--- src/rtl/wb_pkg.sv ---
// Shared encodings for the write-back stage: result-source select, load modes
// and the default link offset.
package wb_pkg;

    typedef enum logic [1:0] {
        SEL_ALU  = 2'd0,
        SEL_MEM  = 2'd1,
        SEL_LINK = 2'd2
    } sel_e;

    typedef enum logic [2:0] {
        LD_W  = 3'd0,
        LD_B  = 3'd1,
        LD_BU = 3'd2,
        LD_H  = 3'd3,
        LD_HU = 3'd4
    } ld_mode_e;

    localparam int LINK_OFFSET_DEF = 8;

endpackage

--- src/rtl/load_ext.sv ---
// Combinational load extraction: picks the byte/half lane addressed by the low
// address bits and sign- or zero-extends it to the datapath width.
module load_ext
    import wb_pkg::*;
#(
    parameter int DATA_W = 32
) (
    input  logic [DATA_W-1:0] mem,
    input  logic [2:0]        mode,
    input  logic [1:0]        off,
    output logic [DATA_W-1:0] data
);

    logic [7:0]  lane_b;
    logic [15:0] lane_h;

    assign lane_b = mem[{off, 3'b000} +: 8];
    assign lane_h = mem[{off[1], 4'b0000} +: 16];

    // Unused mode encodings fall back to a full-word load.
    always_comb begin
        data = mem;
        case (mode)
            LD_B:    data = {{(DATA_W-8){lane_b[7]}}, lane_b};
            LD_BU:   data = {{(DATA_W-8){1'b0}}, lane_b};
            LD_H:    data = {{(DATA_W-16){lane_h[15]}}, lane_h};
            LD_HU:   data = {{(DATA_W-16){1'b0}}, lane_h};
            default: data = mem;
        endcase
    end

endmodule

--- src/rtl/wb_stage.sv ---
// Write-back stage: one pipeline entry register S plus a one-deep buffer B for
// multiply/divide results, sharing a single register-file write port.
module wb_stage
    import wb_pkg::*;
#(
    parameter int DATA_W      = 32,
    parameter int ADDR_W      = 5,
    parameter int LINK_OFFSET = LINK_OFFSET_DEF
) (
    input  logic              clk,
    input  logic              reset,
    input  logic              in_valid,
    output logic              in_ready,
    input  logic [DATA_W-1:0] in_pc,
    input  logic [31:0]       in_instr,
    input  logic              in_wr_en,
    input  logic [ADDR_W-1:0] in_wr_addr,
    input  logic [1:0]        in_sel,
    input  logic [2:0]        in_ld_mode,
    input  logic [1:0]        in_byte_off,
    input  logic [DATA_W-1:0] in_alu,
    input  logic [DATA_W-1:0] in_mem,
    input  logic              flush,
    input  logic              md_valid,
    output logic              md_ready,
    input  logic [ADDR_W-1:0] md_addr,
    input  logic [DATA_W-1:0] md_data,
    output logic              rf_we,
    output logic [ADDR_W-1:0] rf_waddr,
    output logic [DATA_W-1:0] rf_wdata,
    output logic [DATA_W-1:0] wb_pc,
    output logic [31:0]       wb_instr,
    output logic              fwd_valid,
    output logic [ADDR_W-1:0] fwd_addr,
    output logic [DATA_W-1:0] fwd_data,
    output logic [31:0]       retired_cnt
);

    logic              s_valid;
    logic              s_wr_en;
    logic [ADDR_W-1:0] s_addr;
    logic [DATA_W-1:0] s_data;
    logic [DATA_W-1:0] s_pc;
    logic [31:0]       s_instr;

    logic              b_valid;
    logic [ADDR_W-1:0] b_addr;
    logic [DATA_W-1:0] b_data;

    logic [DATA_W-1:0] ld_data;
    logic [DATA_W-1:0] cap_data;
    logic              s_writes;
    logic              s_retire;
    logic              in_acc;
    logic              md_acc;
    logic              md_live;
    logic              grant_b;
    logic              grant_s;
    logic              grant_md;

    load_ext #(.DATA_W(DATA_W)) u_load_ext (
        .mem  (in_mem),
        .mode (in_ld_mode),
        .off  (in_byte_off),
        .data (ld_data)
    );

    always_comb begin
        cap_data = in_alu;
        case (in_sel)
            SEL_MEM:  cap_data = ld_data;
            SEL_LINK: cap_data = in_pc + DATA_W'(LINK_OFFSET);
            default:  cap_data = in_alu;
        endcase
    end

    assign s_writes = s_wr_en & (s_addr != '0);
    assign md_live  = md_valid & (md_addr != '0);

    // Port priority: buffered md result, then S, then a direct md result.
    assign grant_b  = b_valid;
    assign grant_s  = !b_valid & s_valid & s_writes;
    assign grant_md = !b_valid & !(s_valid & s_writes) & md_live;

    // Non-writing entries never need the port, so they leave unconditionally.
    assign s_retire = s_valid & (!s_writes | grant_s);
    assign in_ready = !s_valid | s_retire;
    assign md_ready = !b_valid;
    assign in_acc   = in_valid & in_ready & !flush;
    assign md_acc   = md_valid & md_ready;

    always_comb begin
        rf_we    = 1'b0;
        rf_waddr = '0;
        rf_wdata = '0;
        if (!reset) begin
            if (grant_b) begin
                rf_we    = 1'b1;
                rf_waddr = b_addr;
                rf_wdata = b_data;
            end else if (grant_s) begin
                rf_we    = 1'b1;
                rf_waddr = s_addr;
                rf_wdata = s_data;
            end else if (grant_md) begin
                rf_we    = 1'b1;
                rf_waddr = md_addr;
                rf_wdata = md_data;
            end
        end
    end

    assign wb_pc     = s_pc;
    assign wb_instr  = s_instr;
    assign fwd_valid = s_valid & s_writes;
    assign fwd_addr  = s_addr;
    assign fwd_data  = s_data;

    always_ff @(posedge clk) begin
        if (reset) begin
            s_valid     <= 1'b0;
            s_wr_en     <= 1'b0;
            s_addr      <= '0;
            s_data      <= '0;
            s_pc        <= '0;
            s_instr     <= '0;
            b_valid     <= 1'b0;
            b_addr      <= '0;
            b_data      <= '0;
            retired_cnt <= '0;
        end else begin
            if (flush)
                s_valid <= 1'b0;
            else if (in_acc)
                s_valid <= 1'b1;
            else if (s_retire)
                s_valid <= 1'b0;

            if (in_acc) begin
                s_wr_en <= in_wr_en;
                s_addr  <= in_wr_addr;
                s_data  <= cap_data;
                s_pc    <= in_pc;
                s_instr <= in_instr;
            end

            // md results to register 0 are accepted but never stored.
            if (grant_b)
                b_valid <= 1'b0;
            else if (md_acc & md_live & !grant_md) begin
                b_valid <= 1'b1;
                b_addr  <= md_addr;
                b_data  <= md_data;
            end

            if (rf_we)
                retired_cnt <= retired_cnt + 32'd1;
        end
    end

endmodule

--- config.mk ---
export PLATFORM = asap7
export DESIGN_NAME = wb_stage
export DESIGN_NICKNAME = d
export VERILOG_FILES = /design/src/rtl/wb_pkg.sv /design/src/rtl/load_ext.sv /design/src/rtl/wb_stage.sv
export SDC_FILE = /design/constraint.sdc
export NUM_CORES = 1
export LEC_CHECK = 0
export ABC_AREA = 1
export BUFFER_PORTS_ARGS = -buffer_cell BUFx3_ASAP7_75t_R
export CORE_UTILIZATION = 25
export CORNER = TC
export DETAILED_ROUTE_END_ITERATION = 8
export PLACE_DENSITY = 0.47
export SLEW_MARGIN = 5
export SYNTH_ARGS = -nofsm -noshare
export SYNTH_HDL_FRONTEND = slang
export SYNTH_SLANG_ARGS = --single-unit
--- constraint.sdc ---
# times in ps, capacitances in fF
create_clock -name clk -period 437 [get_ports clk]
set_input_delay 43.7 -clock clk [delete_from_list [all_inputs] [get_ports clk]]
set_output_delay 43.7 -clock clk [all_outputs]
set_load 1 [all_outputs]
* Word level (Yosys, flattened, before mapping) *
Cells that the tools add are included.
W data, S select, Z words.

operators by class
  bitwise gates (word level) = 16
  mux-type cells = 17
  reduce and logical (&&, ||, !) cells = 12
  equal/unequal tests = 6
  shift operators = 2
  $add $sub $neg = 2

operators by type and width
  operator                 count
  $mux W32                 4
  $pmux W32 S4             1
  $pmux W32 S2             1
  $add A32 B1 Y32 const B  1
  $add A32 B4 Y32 const B  1
  $shiftx A32 B6 Y16       1
  $shiftx A32 B6 Y8        1
  $mux W5                  4
  $and A1 B1 Y1            13
  $reduce_bool A5 Y1       2
  $mux W1                  7
  $eq A3 B2 Y1 const B     2
  $logic_not A1 Y1         6
  $reduce_or A2 Y1         2
  $eq A3 B1 Y1 const B     1
  $eq A3 B3 Y1 const B     1
  $eq A2 B1 Y1 const B     1
  $eq A2 B2 Y1 const B     1
  $or A1 B1 Y1             2
  $reduce_and A2 Y1        1
  $reduce_bool A2 Y1       1
  $not A1 Y1               1

word-level totals
  input bits = 183
  register bits = 173

* Depth between registers and ports, before layout *
Gate-level depths: netlist of run 1.

  depth in word-level cells = 10
  gate-level depth with buffers = 11
  depth with buffers taken out = 10

* Cells and area by module *
Synthesis of run 1 repeated with hierarchy kept, for this count alone.

unflattened totals
  cell total of the unflattened synthesis = 1,406
  area, all modules = 168.282 um^2

modules (own cells, without submodules)
  module    cells an instance  area an instance (um^2)  times used
  wb_stage  1,215              149.839                  1
  load_ext  191                18.444                   1

* Least setup slack after synthesis of run 1 *
Ideal clock, no wire load.

  path type = register to output
  from = register s_addr[4], in the netlist fwd_addr[4]
  to = output port rf_waddr[0]
  stages on the path, launching flop included = 10
  arrival = 256.5 ps
  buffers on the path = 2
  data required time = 393.3 ps
  path slack = 136.8 ps
  path through = DFFHQNx1 AND2x4 INVx2 OAI21x1 BUFx6f NAND2x2 NOR2x2 BUFx2 NAND2x1 AOI221x1

on the way
  longest elaborated chain between the ends = 10
  elaborated cells between the ends (all ways) = 11
  classes of those cells = 4 x mux; 5 x bitwise; 2 x reduce/logical

RTL lines
  what                         RTL line         source
  start: declaration           wb_stage.sv:41   logic [ADDR_W-1:0] s_addr;
  start signal: assignment     wb_stage.sv:141  s_addr <= in_wr_addr;
  $reduce_bool A5 Y1 *         wb_stage.sv:77   assign s_writes = s_wr_en & (s_addr != '0);
  $and A1 B1 Y1 *              wb_stage.sv:77
  $and A1 B1 Y1                wb_stage.sv:83   assign grant_md = !b_valid & !(s_valid & s_writes) & md_live;
  $logic_not A1 Y1             wb_stage.sv:83
  $and A1 B1 Y1 (2 in series)  wb_stage.sv:83
  $mux W5                      wb_stage.sv:105  end else if (grant_md) begin
  $mux W5 *                    wb_stage.sv:101  end else if (grant_s) begin
  $mux W5 *                    wb_stage.sv:97   if (grant_b) begin
  $mux W5 *                    wb_stage.sv:96   if (!reset) begin
  end: declaration             wb_stage.sv:29   output logic [ADDR_W-1:0] rf_waddr,

Mark *: on every way between the ends. The rest lies on a longest branch, timed or not.

* Final worst setup path of run 1 *
  from = register b_valid
  to = output port rf_wdata[18]

on the way
  longest elaborated chain between the ends = 7
  elaborated cells between the ends (all ways) = 9
  classes of those cells = 4 x mux; 4 x bitwise; 1 x reduce/logical

RTL lines
  what                         RTL line                        source
  start: declaration           wb_stage.sv:46                  logic b_valid;
  start signal: assignment     wb_stage.sv:127                 b_valid <= 1'b0;
  start signal: assignment     wb_stage.sv:149                 b_valid <= 1'b0;
  start signal: assignment     wb_stage.sv:151                 b_valid <= 1'b1;
  $logic_not A1 Y1             wb_stage.sv:82, wb_stage.sv:83
  $and A1 B1 Y1 (2 in series)  wb_stage.sv:83
  $mux W32                     wb_stage.sv:105
  $mux W32                     wb_stage.sv:101
  $mux W32 *                   wb_stage.sv:97
  $mux W32 *                   wb_stage.sv:96
  end: declaration             wb_stage.sv:30                  output logic [DATA_W-1:0] rf_wdata,

Marked as above.

==> run_results.csv, run 1 <==
group,metric,value,unit
run_status,status,"finished clean",
sta,period_share,93.6,%
floorplanning,num_rows,94,
worst_setup_path,cp.arrival,365,ps
place,io_buffers,356,
route,m3WireLength,2.59,mm
pwr,ir_drop,3160,uV
global_routing,grt_pass1_wl,8.06,mm
hold_path,hold_depth,4,
pwr,p_leak,199,nW
worst_setup_path,reg2reg_from,"fwd_addr[4]",
sta,setup_viol,0,
clock_network,clk_pin_slew,16,ps
route,vias_per_cell,6.77,
pwr,internal_power,945,uW
pwr,clockPowerShare,41.1,%
yosys,ys_seq_area_share,31.0,%
layout,area_growth,31.9,%
global_routing,grtUsageTotal,8.76,%
yosys,yosys-top-cells-area,"DFFHQNx1, OA21x2, NAND2x1, AOI21x1, INVx1",
floorplanning,core,647,sq um
place,dp_hpwl,4.34,mm
yosys,yosysUniqueCellTypes,32,
layout,stdcell_count,2078,
pwr,powerDensity,6270,nW/um^2
sta,relSlewSlack,27.3,%
floorplanning,dieArea,757,sq um
route,wire_per_inst,2.66,microns
sta,timing.hold.ws,6.02,ps
route,m4_length,469,microns
worst_setup_path,r2r-end,"fwd_data[2]",
route,route.detailed.drc,0,
run,maxCapViolCount,0,
worst_setup_path,worstSetupPathType,"reg2out",
yosys,synthAdderAreaFrac,0,%
yosys,yosys_warnings,1,
layout,final_layout_size_suffix_gt1_share,45.6,%
clock_network,numCtsBuffers,17,
floorplanning,num_io_pins,357,
layout,mostFrequentLayoutCells,"BUFx3, INVx1, OA21x2",
yosys,synthSimpleGateAreaFrac,22.4,%
sta,grt_setup_unrepaired,"no",
clock_network,post_cts_resized,0,
global_routing,grt_overflow_total,0,
worst_setup_path,cp-start-kind,"flip-flop",
worst_setup_path,cp-end-kind,"output port",
worst_setup_path,critical_path_required,393,ps
yosys,synth.avg_cell_area,0.118,sq um
layout,final_common_cell,"BUFx3",
route,ant_nets,0,
route,routed_wl,5.52,mm
yosys,synth_comb_area_leader,"compound AO/OA/AOI/OAI gates",
sta,fin_crit,409,ps
clock_network,insertion_delay,86,ps
pwr,seqPwrFrac,37.7,%
sta,fin_skew,9.06,ps
place,place_inst,1903,
layout,final_area,215,sq um
place,gp_congestion,0.572,
floorplanning,dieWidth,27.5,microns
global_routing,grt_pass1_vias,13500,
global_routing,grt_max_degree,130,
yosys,synth_top_area_cell,"DFFHQNx1",
floorplanning,fp.dieH,27.5,microns
route,vias,14100,
route,dr.pass1.iters,3,
clock_network,htreeDepth,4,
floorplanning,start_util,25.2,%
pwr,switching_power,400,uW
yosys,synth_xor_area_share,0.690,%
worst_setup_path,regToRegSetupSlack,30,ps
pwr,switching_share,29.8,%
hold_path,hold_path_class,"in2reg",
sta,fmaxAchievable,2450,MHz
yosys,syn_nets,1561,
yosys,syn_area,163,sq um
worst_setup_path,crit_fanout,23,
route,drt_iter0_markers,212,
yosys,netlist_instances,1378,
layout,insertedDiodeCount,0,
layout,nets,2012,
yosys,synth_top_area_share,31.0,%
pwr,combinationalPowerShare,21.2,%
clock_network,cts_sinks,173,
hold_path,min_from,"in_alu[29]",
route,drt-m2-wl,2.19,mm
clock_network,clockRootBuffer,"BUFx8",
sta,finalMaxSlewViolations,0,
place,postPlaceCellArea,196,sq um
sta,tns,0,ps
sta,finalHoldViolations,0,
hold_path,holdPathEnd,"fwd_data[29]",
worst_setup_path,rr_worst_depth,11,
clock_network,cts_buffer_depth,2,
sta,tightest_slew,233,ps
yosys,synth_compound_area_share,35.8,%
yosys,ys_ff_latch,173,
pwr,power,1.35,mW
clock_network,cts_tree,"done",
==> final cells by class <==
type	count	area [sq um]
clock buffers	18	5.74
clock inverters	14	2.35
fillers	3152	432
inverters	211	9.40
multi-input cells	904	95.7
flip-flops and latches	173	50.4
well taps	236	6.88
repair buffers	522	44.0
==> power groups by stage <==
stage / Clock (mW) / Sequential [mW] / Combinational, mW
global placement: 0 / 0.521 / 0.263
global route: 0.577 / 0.507 / 0.300
detailed placement: 0 / 0.522 / 0.264
CTS: 0.562 / 0.507 / 0.286
floorplan: 0 / 0.518 / 0.159
finish: 0.553 / 0.507 / 0.286
==> cell usage after synthesis, drive strengths merged <==
cell type / n
OAI21: 48
INV: 211
AND4: 26
BUF: 90
AND2: 24
AO21: 92
DFFHQN: 173
OR3: 5
AOI22: 1
NAND2: 169
NOR2: 93
OA211: 39
NOR3: 10
NAND3: 14
XOR2: 7
AO32: 1
AOI211: 2
OA21: 194
AOI221: 43
AND3: 41
AOI21: 93
OR4: 1
OR2: 1
==> worst max-delay path by stage <==
stage	startpoint	endpoint	slack (ps)	depth (start not counted)
after floorplan	fwd_addr[4]	rf_waddr[0]	137	9
after global placement	fwd_addr[4]	fwd_data[0]	70	9
after detailed placement	fwd_addr[4]	fwd_data[3]	72	9
after CTS	fwd_addr[4]	rf_wdata[4]	23	9
after global routing	b_valid	rf_wdata[18]	6	5
final	b_valid	rf_wdata[18]	28	5
==> routing by layer <==
metal  up-vias  GRT usage (%)  share of wire, %
M1        5513              -                 -
M6           0              0                 0
M3         728           17.1                47
M4         236           3.58               8.5
M2        7582           19.2                40
M7           -              0                 0
M5           2           3.02               4.9
==> per-stage QoR <==
stage | util (%) | setup WS [ps]
after global routing | 33.2 | 5.92
after floorplan | - | 137
after detailed placement | 30.3 | 71.8
after global placement | 30.3 | 70.5
final | 33.2 | 28.1
after CTS | 33.1 | 22.6
==> logic make-up (layout without fill, tap and decap cells) <==
logic type / after synthesis / in the layout
AOI/OAI and AO/OA: 513 / 513
xor gates and xnor gates: 7 / 7
buffers and inverters: 301 / 765
DFF: 173 / 173
and+or+nand+nor: 384 / 384
==> timing repair <==
item | 4_1_cts | 5_1_grt
endpoints found under the hold margin | 123 | 9
setup endpoints to repair | 24 | 0
setup buffers | 2 | 0
hold buffers | 131 | 10
==> sequential cells by signal, indices dropped and copies added (netlist names) <==
| register | flops |
|---|---|
| s_wr_en | 1 |
| b_addr | 5 |
| b_data | 32 |
| wb_instr | 32 |
| wb_pc | 32 |
| s_valid | 1 |
| fwd_addr | 5 |
| fwd_data | 32 |
| b_valid | 1 |
| retired_cnt | 32 |
==> worst max-delay path, cell delays in order, from the launching register on <==
cell	delay, ps
DFFHQNx1	73
INVx2	22
BUFx3	41
BUFx3	56
AOI221x1	44
BUFx3	29
No activity file was read; power rests on OpenSTA's default activity.
==> run 2: changes to the inputs <==
--- a/config.mk
+++ b/config.mk
@@ -7,10 +7,10 @@
 export LEC_CHECK = 0
 export ABC_AREA = 1
 export BUFFER_PORTS_ARGS = -buffer_cell BUFx3_ASAP7_75t_R
-export CORE_UTILIZATION = 25
+export CORE_UTILIZATION = 58
 export CORNER = TC
 export DETAILED_ROUTE_END_ITERATION = 8
-export PLACE_DENSITY = 0.47
+export PLACE_DENSITY = 0.89
 export SLEW_MARGIN = 5
 export SYNTH_ARGS = -nofsm -noshare
 export SYNTH_HDL_FRONTEND = slang
==> run 2 against run 1 <==
Clock skew fell by 0.34 ps. Wire length fell by 15%. Final cell count shrank 5.6%. Final area decreased by 2.3%. Clock-buffer cell count rose by 2. First-iteration DRC count rose by 58%. Sequential cell count stayed put. Global-route usage is 7.0 points higher. Critical path depth is 3 higher. Via count grew 4.5%. Sequential share of layout area is 0.56 points higher. Critical endpoint is now rf_wdata[7].
==> run_results.csv, run 2 (synthesis gave the netlist of run 1 again) <==
group,metric,value,unit
pwr,internal_power,838,uW
pwr,combinationalPowerShare,23.8,%
global_routing,grtUsageTotal,15.8,%
worst_setup_path,cp-end-kind,"output port",
clock_network,htreeDepth,4,
pwr,seqPwrFrac,41.9,%
place,dp_hpwl,3.46,mm
clock_network,insertion_delay,89,ps
sta,fin_skew,8.71,ps
clock_network,cts_tree,"done",
pwr,clockPowerShare,34.3,%
worst_setup_path,cp-start-kind,"flip-flop",
pwr,powerDensity,5740,nW/um^2
route,ant_nets,0,
route,vias,14700,
run,maxCapViolCount,0,
place,gp_congestion,0.614,
clock_network,cts_sinks,173,
floorplanning,dieWidth,18.8,microns
clock_network,cts_buffer_depth,2,
floorplanning,start_util,59.2,%
layout,final_layout_size_suffix_gt1_share,45.9,%
route,wire_per_inst,2.41,microns
global_routing,grt_pass1_wl,7.07,mm
sta,tightest_slew,221,ps
worst_setup_path,cp.arrival,386,ps
layout,final_common_cell,"BUFx3",
global_routing,grt_pass1_vias,13800,
sta,finalMaxSlewViolations,0,
floorplanning,num_io_pins,357,
pwr,ir_drop,3240,uV
global_routing,grt_max_degree,130,
route,routed_wl,4.72,mm
run_status,status,"finished clean",
route,route.detailed.drc,0,
global_routing,grt_overflow_total,0,
sta,fin_crit,429,ps
sta,setup_viol,0,
layout,stdcell_count,1962,
sta,relSlewSlack,31.0,%
sta,period_share,98.2,%
pwr,power,1.20,mW
layout,final_area,210,sq um
clock_network,numCtsBuffers,17,
sta,finalHoldViolations,0,
layout,final_util,76.3,%
place,io_buffers,356,
layout,insertedDiodeCount,0,
worst_setup_path,critical_path_required,393,ps
sta,fmaxAchievable,2330,MHz
place,place_inst,1783,
route,dr.pass1.iters,4,
place,postPlaceCellArea,192,sq um
sta,tns,0,ps
hold_path,hold_path_class,"in2reg",
floorplanning,dieArea,352,sq um
floorplanning,num_rows,61,
floorplanning,core,275,sq um
clock_network,clockRootBuffer,"BUFx4",
worst_setup_path,worstSetupPathType,"reg2out",
pwr,switching_share,30.3,%
layout,area_growth,28.8,%
layout,nets,2010,
clock_network,clk_pin_slew,20,ps
layout,mostFrequentLayoutCells,"BUFx3, INVx1, OA21x2",
floorplanning,fp.dieH,18.8,microns
worst_setup_path,crit_fanout,37,
pwr,switching_power,365,uW
route,vias_per_cell,7.49,
route,drt_iter0_markers,336,
pwr,p_leak,196,nW
run 2: changes by cell type in the layout (fill, tap and decap cells not counted), sizes merged:
cell	change
INV	-3
CKINVDC	+1
run 2: final cells by class:
cell class	instances	area, sq um
clock buffer	20	3.85
clock inverter	12	2.22
fill	1287	65.2
inverter	211	9.40
multi-input combinational	904	96.2
sequential	173	50.4
tap	122	3.56
timing repair buffer	520	44.0
run 2: power groups by stage:
stage          logic [mW]  registers, mW  clock network, mW
2_1_floorplan       0.159          0.518                  0
3_3_place_gp        0.254          0.521                  0
3_5_place_dp        0.256          0.521                  0
4_1_cts             0.279          0.505              0.411
5_1_grt             0.295          0.505              0.425
6_report            0.287          0.504              0.412
run 2: critical path, stage by stage (launching register included):
cell	delay [ps]
DFFHQNx1	64
NAND3x1	24
OAI21x1	24
NAND2x2	30
NOR2x2	13
BUFx8	41
NAND2x1	28
AOI221x1	21
BUFx3	29
run 2: repair_timing:
item / in CTS / in global routing
setup buffers: 0 / 4
hold buffers: 134 / 9
endpoints found under the setup margin: 0 / 19
endpoints found under the hold margin: 113 / 9
gates resized for setup: 0 / 8
run 2: final timing paths:
| kind | start | to | slack [ps] | cells past startpoint |
|---|---|---|---|---|
| worst max register to register | fwd_addr[2] | fwd_data[3] | 62 | 10 |
| worst min-delay path | in_alu[20] | fwd_data[20] | 2 | 4 |
| worst max-delay path | fwd_addr[2] | rf_wdata[7] | 8 | 8 |
| worst min register to register | retired_cnt[26] | retired_cnt[26] | 53 | 1 |
run 2: per-layer routing:
| layer | vias to the layer above | track usage [%] | routed length, microns |
|---|---|---|---|
| M6 | 0 | 0 | 0 |
| M5 | 0 | 4.93 | 277 |
| M3 | 1285 | 33.3 | 2360 |
| M4 | 289 | 5.39 | 608 |
| M2 | 7608 | 33.2 | 1480 |
| M1 | 5509 | - | - |
| M7 | - | 0 | 0 |
run 2: through the flow:
step / hold WS, ps / worst slack [ps]
after floorplan: 51.6 / 137
after global placement: 52.8 / 97.7
after detailed placement: 53.2 / 91.8
after CTS: 0.152 / 17.3
after global routing: 0.187 / -6.77
final: 2.24 / 7.70
==> run 3: changes to the inputs <==
--- a/config.mk
+++ b/config.mk
@@ -7,10 +7,11 @@
 export LEC_CHECK = 0
 export ABC_AREA = 1
 export BUFFER_PORTS_ARGS = -buffer_cell BUFx3_ASAP7_75t_R
-export CORE_UTILIZATION = 58
+export CAP_MARGIN = 20
+export CORE_UTILIZATION = 49
 export CORNER = TC
 export DETAILED_ROUTE_END_ITERATION = 8
-export PLACE_DENSITY = 0.89
+export PLACE_DENSITY = 0.8
 export SLEW_MARGIN = 5
 export SYNTH_ARGS = -nofsm -noshare
 export SYNTH_HDL_FRONTEND = slang
==> constraint.sdc (replaced) <==
# times in ps, capacitances in fF
create_clock -name clk -period 350 [get_ports clk]
set_input_delay 35 -clock clk [delete_from_list [all_inputs] [get_ports clk]]
set_output_delay 35 -clock clk [all_outputs]
set_load 1 [all_outputs]
==> run 3 against run 2 <==
Final cell count grew 8.4%. Highest routed layer unchanged. The run now ends with negative setup slack unresolved. Total power grew 32%. Worst setup slack lost 39 ps. Combinational power grew 37%. Largest cell class unchanged. Sequential share of layout area shrank 1.6 points.
==> run_results.csv, run 3 (synthesis gave the netlist of run 1 again) <==
group,metric,value,unit
floorplanning,fp.dieH,20.2,microns
sta,timing.hold.ws,5.59,ps
sta,grt_setup_unrepaired,"yes",
layout,multiInputGateArea,97.0,sq um
clock_network,clk_pin_slew,20,ps
global_routing,grt_pass1_wl,7.45,mm
pwr,switching_share,29.4,%
floorplanning,core,329,sq um
route,wire_per_inst,2.30,microns
worst_setup_path,cp-start-kind,"flip-flop",
run_status,status,"finished, violations left",
pwr,combinationalPowerShare,24.9,%
global_routing,grt_max_degree,81,
place,dp_hpwl,3.58,mm
place,gp_congestion,0.610,
worst_setup_path,critPathBufInv,2,
layout,final_util,68.3,%
route,drt_iter0_markers,310,
route,vias_per_cell,7.21,
layout,mostFrequentLayoutCells,"BUFx3, BUFx2, INVx1",
worst_setup_path,rr_worst_depth,13,
clock_network,insertion_delay,89,ps
layout,final_common_cell,"BUFx3",
layout,seqCellArea,50.4,sq um
global_routing,grt_overflow_total,0,
sta,setup_ws,-31.2,ps
clock_network,numCtsBuffers,17,
pwr,p_leak,213,nW
sta,tightest_slew,213,ps
pwr,switching_power,465,uW
route,ant_nets,0,
place,io_buffers,356,
global_routing,grt_pass1_vias,14300,
hold_path,hold_path_class,"in2reg",
worst_setup_path,cp.depth,8,
clock_network,cts_buffer_depth,2,
pwr,seqPwrFrac,39.8,%
layout,fillers,1523,
worst_setup_path,reg2reg_from,"fwd_addr[0]",
layout,final_area,225,sq um
worst_setup_path,r2r-end,"wb_instr[2]",
route,dr.pass1.iters,4,
worst_setup_path,regToRegSetupSlack,7,ps
worst_setup_path,critical_path_required,315,ps
worst_setup_path,cp-end-kind,"output port",
worst_setup_path,crit_fanout,7,
pwr,ir_drop,3380,uV
floorplanning,num_rows,67,
global_routing,grtUsageTotal,14.3,%
clock_network,htreeDepth,4,
sta,finalMaxSlewViolations,0,
route,routed_wl,4.90,mm
pwr,powerDensity,7040,nW/um^2
worst_setup_path,crit_slowest_cell,"DFFHQNx1",
sta,fmaxAchievable,2620,MHz
hold_path,hold_depth,4,
sta,fin_crit,381,ps
layout,insertedDiodeCount,0,
worst_setup_path,crit_chain,"NAND3x1, OAI21x1, NAND2x2, NOR2x2, BUFx6f, NAND2x1, AOI221x1, BUFx3",
place,postPlaceCellArea,194,sq um
clock_network,cts_sinks,173,
route,vias,15300,
run,maxCapViolCount,0,
pwr,clockPowerShare,35.3,%
layout,final_layout_size_suffix_gt1_share,50.8,%
floorplanning,num_io_pins,357,
worst_setup_path,cp_top_family,"simple AND/OR/NAND/NOR gates",
hold_path,holdPathEnd,"wb_pc[30]",
worst_setup_path,slowest_delay,62,ps
clock_network,cts_tree,"done",
sta,relSlewSlack,33.6,%
route,route.detailed.drc,0,
hold_path,min_from,"in_pc[30]",
worst_setup_path,cp.arrival,346,ps
clock_network,clockRootBuffer,"BUFx4",
floorplanning,dieWidth,20.2,microns
sta,period_share,109,%
sta,fin_skew,7.01,ps
sta,setup_viol,37,
floorplanning,dieArea,409,sq um
pwr,internal_power,1.12,mW
worst_setup_path,worstSetupPathType,"reg2out",
layout,nets,2163,
sta,finalHoldViolations,0,
run_status,violations,"negative setup slack",
place,pre_cts_slack,31.6,ps
floorplanning,start_util,49.4,%
layout,area_growth,38.2,%
run 3: changes by cell type in the layout (fill, tap and decap cells not counted), sizes merged:
cell / delta
BUF: +154
CKINVDC: +2
INV: -3
run 3: final cells by class:
cell class | count | area share, %
Multi-Input combinational cell | 904 | 43.2
Timing Repair Buffer | 673 | 25.3
Sequential cell | 173 | 22.4
Inverter | 211 | 4.21
Clock buffer | 21 | 2.03
Tap cell | 134 | 1.74
Clock inverter | 11 | 1.11
run 3: power by group through the flow:
stage / Sequential (mW) / Clock (mW) / Combinational [mW]
finish: 0.629 / 0.559 / 0.394
global route: 0.629 / 0.578 / 0.408
CTS: 0.629 / 0.560 / 0.383
detailed placement: 0.650 / 0 / 0.323
global placement: 0.650 / 0 / 0.321
floorplan: 0.647 / 0 / 0.199
run 3: repair_timing:
| item | in CTS | in global routing |
|---|---|---|
| pin swaps | 4 | 6 |
| hold buffers | 271 | 0 |
| endpoints found under the setup margin | 38 | 111 |
| gates cloned | 1 | 2 |
| endpoints found under the hold margin | 140 | 0 |
| setup buffers | 9 | 6 |
| gates resized for setup | 29 | 28 |
run 3: worst reg2reg max path, delay by kind of cell (launching register included):
family	cells	stage delay, ps
buffers and inverters	8	150
AOI/OAI and AO/OA	2	61
and+or+nand+nor	3	59
DFF	1	60
run 3: how the worst max path moves through the flow:
stage / end / startpoint / slack, ps
6_report: rf_wdata[11] / fwd_addr[2] / -31
5_1_grt: rf_wdata[16] / fwd_addr[2] / -47
4_1_cts: rf_wdata[28] / fwd_addr[0] / -32
3_5_place_dp: retired_cnt[17] / retired_cnt[1] / 32
3_3_place_gp: retired_cnt[17] / retired_cnt[1] / 34
2_1_floorplan: retired_cnt[17] / fwd_addr[0] / 57
run 3: per-layer routing:
layer,global-route usage [%],wire [microns],vias to the layer above
M1,-,-,5815
M2,30.3,1590,8001
M3,29.4,2390,1231
M4,4.79,621,292
M5,5.01,288,0
M6,0,0,0
M7,0,0,-
run 3: stage by stage:
step,total power [mW],TNS (ps),std cells
5_1_grt,1.62,-1646,2127
6_report,1.58,-1007,2127
3_3_place_gp,0.971,0,1807
2_1_floorplan,0.845,0,1378
3_5_place_dp,0.973,0,1807
4_1_cts,1.57,-1111,2120
